### src/rtl/cache_ctrl_16.sv
// Miss-handling controller for the 16-word direct-mapped step-4 data cache.
// Load miss: stall, wait MISS_LATENCY cycles, refill the line one word per cycle, then replay.
// Store hit: same-cycle write-through word update. Also keeps saturating hit and miss counters.
// Ports:
//   clk_i, rst_ni                  clock (rising edge), asynchronous active-low reset
//   mem_req_i, mem_we_i            step-4 access valid, 1 = store / 0 = load
//   tag_i, index_i, offset_i       access address fields (bit 4, bits 3:2, bits 1:0)
//   hit_i                          cache hit for the current tag/index
//   stall_o                        freeze pipeline steps 1-4
//   is_load_bus_o                  one-hot line write enable
//   control_tag_o/control_index_o  tag and line being written
//   control_offset_o               one-hot word enable within the line
//   control_data_mux_o             per-word source, 1 = store data, 0 = memory
//   hit_count_o, miss_count_o      saturating event counters
module cache_ctrl_16 #(
  parameter int CACHE_SIZE   = 16,
  parameter int LINE_WORDS   = 4,
  parameter int MISS_LATENCY = 2,
  parameter int CNT_W        = 16
) (
  input  logic                                  clk_i,
  input  logic                                  rst_ni,
  input  logic                                  mem_req_i,
  input  logic                                  mem_we_i,
  input  logic                                  tag_i,
  input  logic [$clog2(CACHE_SIZE/LINE_WORDS)-1:0] index_i,
  input  logic [$clog2(LINE_WORDS)-1:0]         offset_i,
  input  logic                                  hit_i,
  output logic                                  stall_o,
  output logic [CACHE_SIZE/LINE_WORDS-1:0]      is_load_bus_o,
  output logic                                  control_tag_o,
  output logic [$clog2(CACHE_SIZE/LINE_WORDS)-1:0] control_index_o,
  output logic [LINE_WORDS-1:0]                 control_offset_o,
  output logic [CACHE_SIZE-1:0]                 control_data_mux_o,
  output logic [CNT_W-1:0]                      hit_count_o,
  output logic [CNT_W-1:0]                      miss_count_o
);

  localparam int LINES = CACHE_SIZE / LINE_WORDS;
  localparam int IDX_W = $clog2(LINES);
  localparam int OFF_W = $clog2(LINE_WORDS);
  localparam logic [3:0]       WAIT_LAST = 4'((MISS_LATENCY > 0) ? MISS_LATENCY - 1 : 0);
  localparam logic [OFF_W-1:0] WORD_LAST = OFF_W'(LINE_WORDS - 1);

  typedef enum logic [1:0] {S_IDLE, S_WAIT, S_FILL} state_t;

  state_t           state_q;
  logic [3:0]       wait_q;
  logic [OFF_W-1:0] word_q;
  logic             tag_q;
  logic [IDX_W-1:0] idx_q;
  logic             replay_q;
  logic [CNT_W-1:0] hit_cnt_q;
  logic [CNT_W-1:0] miss_cnt_q;

  logic load_miss;
  assign load_miss = mem_req_i & ~mem_we_i & ~hit_i;

  always_ff @(posedge clk_i or negedge rst_ni) begin
    if (!rst_ni) begin
      state_q    <= S_IDLE;
      wait_q     <= '0;
      word_q     <= '0;
      tag_q      <= 1'b0;
      idx_q      <= '0;
      replay_q   <= 1'b0;
      hit_cnt_q  <= '0;
      miss_cnt_q <= '0;
    end else begin
      case (state_q)
        S_IDLE: begin
          replay_q <= 1'b0;
          // The replayed access after a refill is the same access already
          // counted as a miss, so it must not be counted again.
          if (mem_req_i && !replay_q) begin
            if (hit_i) begin
              if (hit_cnt_q != '1) hit_cnt_q <= hit_cnt_q + 1'b1;
            end else begin
              if (miss_cnt_q != '1) miss_cnt_q <= miss_cnt_q + 1'b1;
            end
          end
          if (load_miss) begin
            tag_q   <= tag_i;
            idx_q   <= index_i;
            wait_q  <= '0;
            word_q  <= '0;
            state_q <= (MISS_LATENCY == 0) ? S_FILL : S_WAIT;
          end
        end
        S_WAIT: begin
          if (wait_q == WAIT_LAST) begin
            word_q  <= '0;
            state_q <= S_FILL;
          end else begin
            wait_q <= wait_q + 1'b1;
          end
        end
        S_FILL: begin
          word_q <= word_q + 1'b1;
          if (word_q == WORD_LAST) begin
            replay_q <= 1'b1;
            state_q  <= S_IDLE;
          end
        end
        default: state_q <= S_IDLE;
      endcase
    end
  end

  // Stall and store-hit enables must act in the access cycle itself, so the
  // control outputs are decoded from state plus live inputs. They are forced
  // low while reset is asserted even though the pipeline inputs may be held.
  always_comb begin
    stall_o            = 1'b0;
    is_load_bus_o      = '0;
    control_tag_o      = 1'b0;
    control_index_o    = '0;
    control_offset_o   = '0;
    control_data_mux_o = '0;
    if (rst_ni) begin
      case (state_q)
        S_IDLE: begin
          if (load_miss) begin
            stall_o = 1'b1;
          end else if (mem_req_i && mem_we_i && hit_i) begin
            is_load_bus_o[index_i]                = 1'b1;
            control_offset_o[offset_i]            = 1'b1;
            control_data_mux_o[{index_i, offset_i}] = 1'b1;
            control_tag_o                         = tag_i;
            control_index_o                       = index_i;
          end
        end
        S_WAIT: stall_o = 1'b1;
        S_FILL: begin
          stall_o                  = 1'b1;
          is_load_bus_o[idx_q]     = 1'b1;
          control_offset_o[word_q] = 1'b1;
          control_tag_o            = tag_q;
          control_index_o          = idx_q;
        end
        default: stall_o = 1'b0;
      endcase
    end
  end

  assign hit_count_o  = hit_cnt_q;
  assign miss_count_o = miss_cnt_q;

endmodule

### config.mk
export PLATFORM = asap7
export DESIGN_NAME = cache_ctrl_16
export DESIGN_NICKNAME = d
export VERILOG_FILES = /design/src/rtl/cache_ctrl_16.sv
export SDC_FILE = /design/constraint.sdc
export NUM_CORES = 1
export LEC_CHECK = 0
export ABC_AREA = 0
export BUFFER_PORTS_ARGS = -buffer_cell BUFx4_ASAP7_75t_R
export CORE_AREA = 1 1 11.9 12.1
export CORNER = BC
export CTS_BUF_LIST = BUFx16f_ASAP7_75t_R
export DETAILED_ROUTE_END_ITERATION = 8
export DIE_AREA = 0 0 12.9 13.1
export PLACE_DENSITY = 0.64
export SLEW_MARGIN = 5
export SYNTH_ARGS = -nofsm -noshare
export SYNTH_HDL_FRONTEND = slang
export SYNTH_SLANG_ARGS = --single-unit
### constraint.sdc
# times in ps, capacitances in fF
create_clock -name clk_i -period 210 [get_ports clk_i]
set_clock_uncertainty 15 [all_clocks]
set_input_delay 42 -clock clk_i [delete_from_list [all_inputs] [get_ports clk_i]]
set_output_delay 42 -clock clk_i [all_outputs]
set_load 2 [all_outputs]
# Word level (Yosys, flattened, before mapping)
# Index checks and enable logic that the tools add are counted.
[totals] input_bits=10 register_bits=44 word_cells=102
[op_classes] bitwise=4 addsub=4 mux=45 n_reduce_logical=21 n_eq_ne=10 n_lt_le_gt_ge=10
[ops] cell="$mux 16" n=4
[ops] cell="$add 16x1->16 const B" n=2
[ops] cell="$mux 4" n=8
[ops] cell="$ne 16x16->1 const B" n=2
[ops] cell="$pmux 4 s2" n=3
[ops] cell="$mux 2" n=8
[ops] cell="$lt 2x3->1 const B" n=4
[ops] cell="$pmux 2 s3" n=2
[ops] cell="$mux 1" n=11
[ops] cell="$reduce_and 3->1" n=3
[ops] cell="$demux 1 s2" n=4
[ops] cell="$ge 2x1->1 const B" n=4
[ops] cell="$logic_and 1x1->1" n=8
[ops] cell="$ne 2x2->1 const B" n=4
[ops] cell="$reduce_and 4->1" n=2
[ops] cell="$pmux 1 s2" n=3
[ops] cell="$lt 4x5->1 const B" n=1
[ops] cell="$add 4x1->4 const B" n=1
[ops] cell="$demux 1 s4" n=1
[ops] cell="$eq 2x2->1 const B" n=2
[ops] cell="$eq 4x1->1 const B" n=1
[ops] cell="$ge 4x1->1 const B" n=1
[ops] cell="$pmux 2 s2" n=1
[ops] cell="$reduce_and 2->1" n=2
[ops] cell="9 further kinds" n=12

# Depth between registers and ports, before layout
# Gate-level depths: netlist (run 1).
[logic_depth] ltp_word=8 ltp_mapped=6 mapped_depth_nobuf=4

# Worst setup path after synthesis (run 1)
# No wires, ideal clock.
[synth_timing] path_type="reg-to-output" startpoint="register state_q[1]" endpoint="output port control_data_mux_o[10]" stages_incl_launch_ff=6 setup_slack_ps=-27.2 required_time_ps=153.0 arrival_ps=180.2 cell_sequence="DFFASRHQNx1 BUFx2 AND5x1 AND2x2 AND3x1 AND2x2"
[synth_via] elab_chain_len=3
[synth_lines] item="start, declared" line="47" source="state_t state_q;"
[synth_lines] item="start signal, assigned" line="87" source="state_q <= (MISS_LATENCY == 0) ? S_FILL : S_WAIT;"
[synth_lines] item="$logic_not 2->1" line="121" source="case (state_q)"
[synth_lines] item="$mux 16" line="121"
[synth_lines] item="$mux 16" line="120" source="if (rst_ni) begin"
[synth_lines] item="end, declared" line="34" source="output logic [CACHE_SIZE-1:0] control_data_mux_o,"
# Every way passes these cells.

# Final worst setup path (run 1)
[layout_timing] startpoint="register state_q[0]" endpoint="output port control_data_mux_o[8]"
# The elaborated chain is that of the path after synthesis.

==> impl_metrics.yaml, run 1 <==
global_route:
  grt_first_pass_wirelength_mm: 1.462
  gr-total-overflow: 0
  grt_pass1_vias: 3125
  grt_max_degree: 23
  grt_usage_pct: 6.637
synth:
  synthesis.area_um2: 40.36
  ys_seq_area_share_pct: 41.33
  synth.most_common_cell: "INVx1"
  synth_top_area_share_pct: 41.33
  synth.distinct_cells: 32
  synth_common_cells: "INVx1, DFFASRHQNx1, AND2x2, NOR2x1, XNOR2x2"
  ys_warn_count: 1
  synthTopCellsByArea: "DFFASRHQNx1, XNOR2x2, INVx1"
  synth_cells: 301
  yosys_most_used_dff: "DFFASRHQNx1"
  avgSynthCellArea_um2: 0.1341
  async_flop_share_pct: 100.0
  synth_top_area_cell: "DFFASRHQNx1"
  ys_seq_elements: 44
power_and_ir_drop:
  p_sw_mw: 0.6599
  power_per_cell_area_nw_per_um2: 31310
  p_leak_nw: 37.98
  ir_drop_mv: 14.75
  p_clk_share_pct: 19.5
  p_int_mw: 1.223
  p_comb_share_pct: 52.6
  seq_power_share_pct: 27.9
  switching_share_pct: 35.04
finish:
  area_delta_synth_final_pct: 49.06
  fin_nets: 474
  antenna-diode-count: 0
  fin_cells: 545
  fill_cells: 589
  layout-drive-gt1-share_pct: 47.31
  fin_util_pct: 51.32
  final_area_um2: 60.16
sta:
  tns_ps: -707.2
  fin_ws_ps: -30.89
  slew_headroom_pct: 81.34
  fin_crit_sh_pct: 114.7
  tightestPinTransition_ps: 59.72
  max_freq_mhz: 4151
  finalMaxSlewViolations: 0
  rsz0062_at_grt: "true"
  hold_viol_final: 0
  period_needed_ps: 240.9
  setup_violations: 29
worst_setup_path:
  cp-start-kind: "register"
  cp-end-kind: "output pin"
  crit_top_cell: "AND2x4"
  crit_fanout: 7
  max_stage_delay_ps: 47
  crit_slowest_cell: "DFFASRHQNx1"
  cp.arrival_ps: 184
  crit_required_ps: 153
  worstSetupPathType: "register to output pin"
  path_cells: "AND5x2 -> AND2x4 -> AND3x4 -> AND2x4 -> BUFx6f"
routing:
  route.detailed.drc: 0
  drt-initial-drc-count: 23
  wl_um: 927
  drt.antenna.violating_nets: 0
  viasPerCell: 6.222
  wl_per_cell_um: 1.701
  vias: 3391
  first_pass_iters: 3
die:
  die_width_um: 12.90
  ios: 70
  start_util_pct: 34.43
  die_h_um: 13.10
  core_um2: 117.2
  die_area_um2: 169.0
  rows: 40
worst_hold_path:
  hp-class: "input pin to register"
clocking:
  cts_root_buffer: "BUFx16f"
  cts_inserted_buffers: 5
  path_clk_slew_ps: 10
  cts_hold_buf: 0
  htreeDepth: 2
  cts_buffer_depth: 2
  clock_sink_count: 44
  clock_latency_ps: 33
  tritoncts: "done"
placement:
  io_buffers: 69
  dp_cells: 526
  gp_congestion: 0.5044
  hpwl_um: 716.1
  dpl_cell_area_um2: 55.01
run:
  maxCapViolCount: 0
outcome:
  violations: "setup timing"
  status: "complete, but fails checks"
==> cells by family (layout without fill, tap and decap cells) <==
family / Yosys count / in the layout / share of synthesized area, %
compound gates: 46 / 46 / 12.61
xor+xnor: 22 / 22 / 8.887
buf+inv: 67 / 187 / 8.056
flops: 44 / 44 / 41.33
other cells: 1 / 44 / 0.1084
simple gates: 121 / 122 / 29.01
==> routing by layer <==
layer	track usage (%)	vias up	wire, µm
M1	-	1301	-
M4	2.772	54	69
M6	0	0	0
M3	13.69	165	464
M7	0	-	0
M2	14.32	1869	348
M5	1.689	2	44
==> registers in the layout, indices dropped and copies added (netlist names) <==
name          count
hit_count_o      16
miss_count_o     16
wait_q            4
idx_q             2
state_q           2
word_q            2
replay_q          1
tag_q             1
==> area by class of cell <==
type | instances | area, µm² | share of cell area [%]
multi-input cells | 190 | 21.71 | 36.09
flip-flops and latches | 44 | 16.68 | 27.73
repair buffers | 123 | 12.96 | 21.55
inverters | 56 | 2.479 | 4.120
well taps | 80 | 2.333 | 3.878
tie cells | 44 | 1.925 | 3.199
clock buffers | 5 | 1.604 | 2.666
clock inverters | 3 | 0.4666 | 0.7756
==> power by group through the flow <==
stage / Combinational [mW] / Sequential [mW] / Clock [mW]
final: 0.991 / 0.525 / 0.367
after global routing: 1.03 / 0.532 / 0.381
after CTS: 0.981 / 0.526 / 0.371
after detailed placement: 0.900 / 0.532 / 0
after global placement: 0.894 / 0.530 / 0
after floorplan: 0.550 / 0.545 / 0
==> critical path, delay by kind of cell, from the launching register on <==
kind	cells	cell delay (ps)
AND/OR/NAND/NOR	4	91
buffers and inverters	1	11
flip-flops	1	47
==> path summary, 6_finish.rpt <==
path | depth (start not counted) | to | start | slack [ps]
setup / recovery | 5 | control_data_mux_o[8] | state_q[0]$_DFFE_PN0P_ | -31
hold / removal | 2 | tag_q$_DFFE_PN0P_ | tag_i | 15
setup reg to reg | 7 | miss_count_o[13]$_DFFE_PN0P_ | state_q[1]$_DFFE_PN0P_ | -0.3
hold reg to reg | 1 | miss_count_o[15]$_DFFE_PN0P_ | miss_count_o[15]$_DFFE_PN0P_ | 25
max in group asynchronous | 3 | idx_q[1]$_DFFE_PN0P_ | rst_ni | 118
min in group asynchronous | 3 | word_q[1]$_DFFE_PN0P_ | rst_ni | 44
==> stage by stage <==
stage                     hold slack, ps  setup WS [ps]  total power, mW
final                              14.69         -30.89            1.883
after global routing               13.05         -35.03            1.947
after CTS                          14.60         -31.29            1.877
after detailed placement           25.08         -16.39            1.432
after global placement             24.38         -14.97            1.424
after floorplan                    10.10         -6.583            1.094
==> repair_timing <==
action	in CTS	in global routing
endpoints found under the setup margin	36	39
resized for setup	58	5
pin swaps	18	20
cloned	1	0
setup buffers	8	4
==> layout by cell type, fill, tap and decap left out, drive strengths merged, types with 12 or more instances in the layout <==
cell type and instances:
AND2 23, AND3 12, BUF 128, DFFASRHQN 44
INV 58, NOR2 18, OA21 14, OR3 12
OR4 19, TIEHI 44, XNOR2 21
No activity file was read; power rests on OpenSTA's default activity.
==> run 2: changes to the inputs <==
- CTS_BUF_LIST: BUFx16f_ASAP7_75t_R -> BUFx4_ASAP7_75t_R
==> run 2 against run 1 <==
Against the previous run:
- the flow still finishes with violations (setup timing)
- sequential power shrank 0.8%
- core utilization down 0.96 points
- cell area decreased by 1.9%
- global-route usage decreased by 0.088 points
- clock power decreased by 50%
- setup slack worse by 13 ps
- via count fell by 1.0%
- total power is 10% lower
- fmax down 5.2%
- flip-flop and latch count did not move
- combinational power shrank 0.5%
- critical path type unchanged
==> impl_metrics.yaml, run 2 (same netlist as run 1, synthesis figures left out) <==
sta:
  tightestPinTransition_ps: 59.65
  holdWs_ps: 1.854
  setup_violations: 31
  slew_headroom_pct: 81.36
  fin_crit_sh_pct: 121.1
  fin_ws_ps: -44.22
  tns_ps: -1081
  finalMaxSlewViolations: 0
  max_freq_mhz: 3934
  period_needed_ps: 254.2
  hold_viol_final: 0
  rsz0062_at_grt: "true"
finish:
  antenna-diode-count: 0
  final_cell_mix: "INVx1, BUFx4, BUFx3"
  fill_cells: 598
  fin_nets: 475
  fin_util_pct: 50.36
  area_delta_synth_final_pct: 46.28
  final_area_um2: 59.03
  fin_cells: 546
  layout-drive-gt1-share_pct: 47.42
  layout_commonest_cell: "INVx1"
clocking:
  cts_hold_buf: 0
  cts_root_buffer: "BUFx4"
  htreeDepth: 2
  path_clk_slew_ps: 21
  cts_inserted_buffers: 5
  clock_latency_ps: 44
  clock_sink_count: 44
  cts_buffer_depth: 2
  tritoncts: "done"
worst_setup_path:
  crit_required_ps: 153
  cp-end-kind: "output pin"
  cp.arrival_ps: 197
  crit_fanout: 7
  cp-start-kind: "register"
  ff2ff_path_depth: 7
  worstSetupPathType: "register to output pin"
global_route:
  grt_max_degree: 23
  grt_pass1_vias: 3118
  grt_first_pass_wirelength_mm: 1.454
  gr-total-overflow: 0
  grt_usage_pct: 6.548
placement:
  post-place-ws_ps: -16.39
  dpl_cell_area_um2: 55.01
  hpwl_um: 716.1
  gp_congestion: 0.5044
  io_buffers: 69
  dp_cells: 526
power_and_ir_drop:
  total_power_mw: 1.690
  p_leak_nw: 36.58
  power_per_cell_area_nw_per_um2: 28620
  ir_drop_mv: 11.99
die:
  die_width_um: 12.90
  rows: 40
  die_h_um: 13.10
  core_um2: 117.2
  start_util_pct: 34.43
  ios: 70
  die_area_um2: 169.0
outcome:
  violations: "setup timing"
  status: "complete, but fails checks"
routing:
  route.detailed.drc: 0
  drt.antenna.violating_nets: 0
  vias: 3357
  viasPerCell: 6.148
  first_pass_iters: 3
  wl_um: 918
  drt-initial-drc-count: 26
  wl_per_cell_um: 1.681
worst_hold_path:
  hp-class: "input pin to register"
  hold_depth: 2
run:
  maxCapViolCount: 0
-- run 2: cell types whose count changed in the layout (fill, tap and decap cells not counted) --
cell     delta
BUFx12f     -1
BUFx16f     -5
BUFx3       +1
BUFx4       +5
BUFx6f      +1
-- run 2: final timing paths --
path	slack, ps	start	to
max	-44	state_q[0]$_DFFE_PN0P_	control_data_mux_o[8]
min	2	tag_i	tag_q$_DFFE_PN0P_
max reg2reg	-1	state_q[0]$_DFFE_PN0P_	miss_count_o[13]$_DFFE_PN0P_
min reg2reg	25	miss_count_o[15]$_DFFE_PN0P_	miss_count_o[15]$_DFFE_PN0P_
max in group asynchronous	131	rst_ni	idx_q[1]$_DFFE_PN0P_
min in group asynchronous	32	rst_ni	word_q[1]$_DFFE_PN0P_
-- run 2: cell type report --
class / count / area, µm² / share of cell area, %
Timing Repair Buffer: 124 / 12.93 / 21.91
Tap cell: 80 / 2.333 / 3.952
Multi-Input combinational cell: 190 / 21.71 / 36.77
Sequential cell: 44 / 16.68 / 28.25
Tie cell: 44 / 1.925 / 3.260
Inverter: 56 / 2.479 / 4.199
Clock inverter: 3 / 0.4666 / 0.7903
Clock buffer: 5 / 0.5103 / 0.8644
-- run 2: repair_timing --
item,4_1_cts,5_1_grt
setup endpoints to repair,36,41
pin swaps,17,23
setup buffers,8,6
gates cloned,1,0
gates resized for setup,58,7
-- run 2: routing by layer --
metal  wire [µm]  part of all wire (%)  global-route usage [%]
M7             0                     0                       0
M6             0                     0                       0
M5            41                   4.5                   1.689
M4            68                   7.4                   2.416
M3           458                    50                   13.60
M2           348                    38                   14.30
-- run 2: worst max-delay path, stage by stage (launching register included) --
cell	delay, ps
DFFASRHQNx1	50
AND5x2	34
AND2x4	19
AND3x4	23
AND2x4	15
BUFx6f	11
-- run 2: where the power goes --
group | switching, mW | internal [mW]
combinational | 0.422 | 0.563
sequential | 0.0948 | 0.427
clock | 0.116 | 0.0668
total | 0.633 | 1.06
==> run 3: changes to the inputs <==
- CORE_AREA: 1 1 11.9 12.1 -> 1.5 1.5 12.4 12.6
- DIE_AREA: 0 0 12.9 13.1 -> 0 0 13.9 14.1
==> run 3 against run 2 <==
Against the previous run:
- the flow still finishes with violations (setup timing)
- first-iteration DRC count grew to 3.8 times the previous value
- critical path depth is the same
- global-route usage shrank 0.72 points
- register-to-register slack lost 5 ps
- die area grew 16%
- combinational power is essentially flat
- core utilization grew 0.41 points
- worst hold slack lost 0.68 ps
- fmax shrank 0.17%
- largest cell class unchanged
- largest power group unchanged
==> impl_metrics.yaml, run 3 (same netlist as run 1, synthesis figures left out) <==
outcome:
  status: "complete, but fails checks"
  violations: "setup timing"
worst_setup_path:
  reg2reg_slack_ps: -6
  cp.buffers_inverters: 2
  cp.arrival_ps: 198
  crit_fanout: 6
  reg2reg_to: "hit_count_o[9]$_DFFE_PN0P_"
  crit_required_ps: 153
  max_stage_delay_ps: 52
  path_cells: "AND5x2 -> BUFx3 -> AO32x1 -> AND2x2 -> BUFx4"
  crit_slowest_cell: "DFFASRHQNx1"
  cp-start-kind: "register"
  reg2reg_from: "state_q[1]$_DFFE_PN0P_"
  crit_family: "flip-flops"
  cp-end-kind: "output pin"
  timing.critical_path.from: "state_q[1]$_DFFE_PN0P_"
  worstSetupPathType: "register to output pin"
  ff2ff_path_depth: 6
routing:
  wl_per_cell_um: 1.736
  route.detailed.drc: 0
  vias: 3376
  drt.antenna.violating_nets: 0
  drt-initial-drc-count: 98
  first_pass_iters: 2
  viasPerCell: 6.116
  wl_um: 958
sta:
  slew_headroom_pct: 77.98
  tightestPinTransition_ps: 70.47
  rsz0062_at_grt: "true"
  max_freq_mhz: 3927
  fin_ws_ps: -44.66
  hold_viol_final: 0
  finalMaxSlewViolations: 0
  setup_violations: 42
  period_needed_ps: 254.7
  fin_crit_sh_pct: 121.3
clocking:
  tritoncts: "done"
  cts_inserted_buffers: 5
  htreeDepth: 2
  clock_sink_count: 44
  cts_buffer_depth: 2
  path_clk_slew_ps: 20
  cts_root_buffer: "BUFx4"
  clock_latency_ps: 43
finish:
  layout-drive-gt1-share_pct: 48.09
  fin_nets: 481
  fin_util_pct: 50.77
  antenna-diode-count: 0
  final_cell_mix: "INVx1, BUFx4, BUFx3"
  fill_cells: 601
  layout_commonest_cell: "INVx1"
  area_delta_synth_final_pct: 47.47
die:
  core_um2: 117.2
  die_h_um: 14.10
  die_area_um2: 196.0
  die_width_um: 13.90
  ios: 70
  rows: 40
  start_util_pct: 34.43
power_and_ir_drop:
  seq_power_share_pct: 30.6
  p_int_mw: 1.072
  power_per_cell_area_nw_per_um2: 28650
  p_comb_share_pct: 59.2
  p_leak_nw: 37.22
  p_clk_share_pct: 10.2
  ir_drop_mv: 11.26
  switching_share_pct: 37.15
  p_sw_mw: 0.6334
global_route:
  grt_max_degree: 26
  grt_usage_pct: 5.832
  grt_first_pass_wirelength_mm: 1.527
  gr-total-overflow: 0
  grt_pass1_vias: 3118
placement:
  gp_congestion: 0.5333
  post-place-ws_ps: -15.05
  io_buffers: 69
  hpwl_um: 760.5
worst_hold_path:
  hp-class: "input pin to async pin"
run:
  maxCapViolCount: 0
[run 3: metrics by stage]
step,std cells,instance area [µm²],TNS (ps),hold WS (ps),power (mW)
6_report,552,59.52,-1165,1.174,1.705
5_1_grt,552,59.52,-1336,1.066,1.771
4_1_cts,548,58.89,-1352,0.5638,1.690
3_5_place_dp,533,55.56,-246.4,24.86,1.447
3_3_place_gp,533,55.56,-221.3,24.46,1.439
2_1_floorplan,344,42.49,-27.41,10.10,1.094
[run 3: final cells by class]
class                           instances  area (µm²)  share of cell area [%]
Multi-Input combinational cell        190       21.77                   36.58
Sequential cell                        44       16.68                   28.03
Timing Repair Buffer                  130       13.60                   22.86
Inverter                               56       2.479                   4.165
Tap cell                               80       2.333                   3.920
Tie cell                               44       1.925                   3.234
Clock buffer                            5      0.5103                  0.8574
Clock inverter                          3      0.2187                  0.3675
[run 3: metal layers]
layer  part of all wire, %  global-route usage (%)  up-vias  wire, µm
M1                       -                       -     1318         -
M5                     3.1                   1.044        0        30
M7                       0                       0        -         0
M6                       0                       0        0         0
M3                      51                   12.05      164       487
M2                      39                   13.28     1846       373
M4                     7.0                   1.924       48        67
[run 3: worst max path at each step]
stage,slack (ps),cells after the start,end
2_1_floorplan,-7,5,control_data_mux_o[8]
3_3_place_gp,-13,6,control_data_mux_o[9]
3_5_place_dp,-15,6,control_data_mux_o[8]
4_1_cts,-48,5,control_offset_o[0]
5_1_grt,-49,4,control_data_mux_o[7]
6_report,-45,5,control_offset_o[0]
[run 3: repair_timing]
item                                    4_1_cts  5_1_grt
hold buffers                                  0        2
pin swaps                                    33       14
cloned                                        1        0
setup buffers                                 6        4
gates resized for setup                      58        8
endpoints found under the setup margin       35       54
hold endpoints to repair                      0        1
[run 3: power by group through the flow]
| stage | clock (mW) | combinational [mW] | sequential (mW) |
|---|---|---|---|
| global route | 0.187 | 1.06 | 0.528 |
| global placement | 0 | 0.913 | 0.527 |
| floorplan | 0 | 0.550 | 0.545 |
| finish | 0.175 | 1.01 | 0.521 |
| CTS | 0.179 | 0.991 | 0.520 |
| detailed placement | 0 | 0.918 | 0.528 |
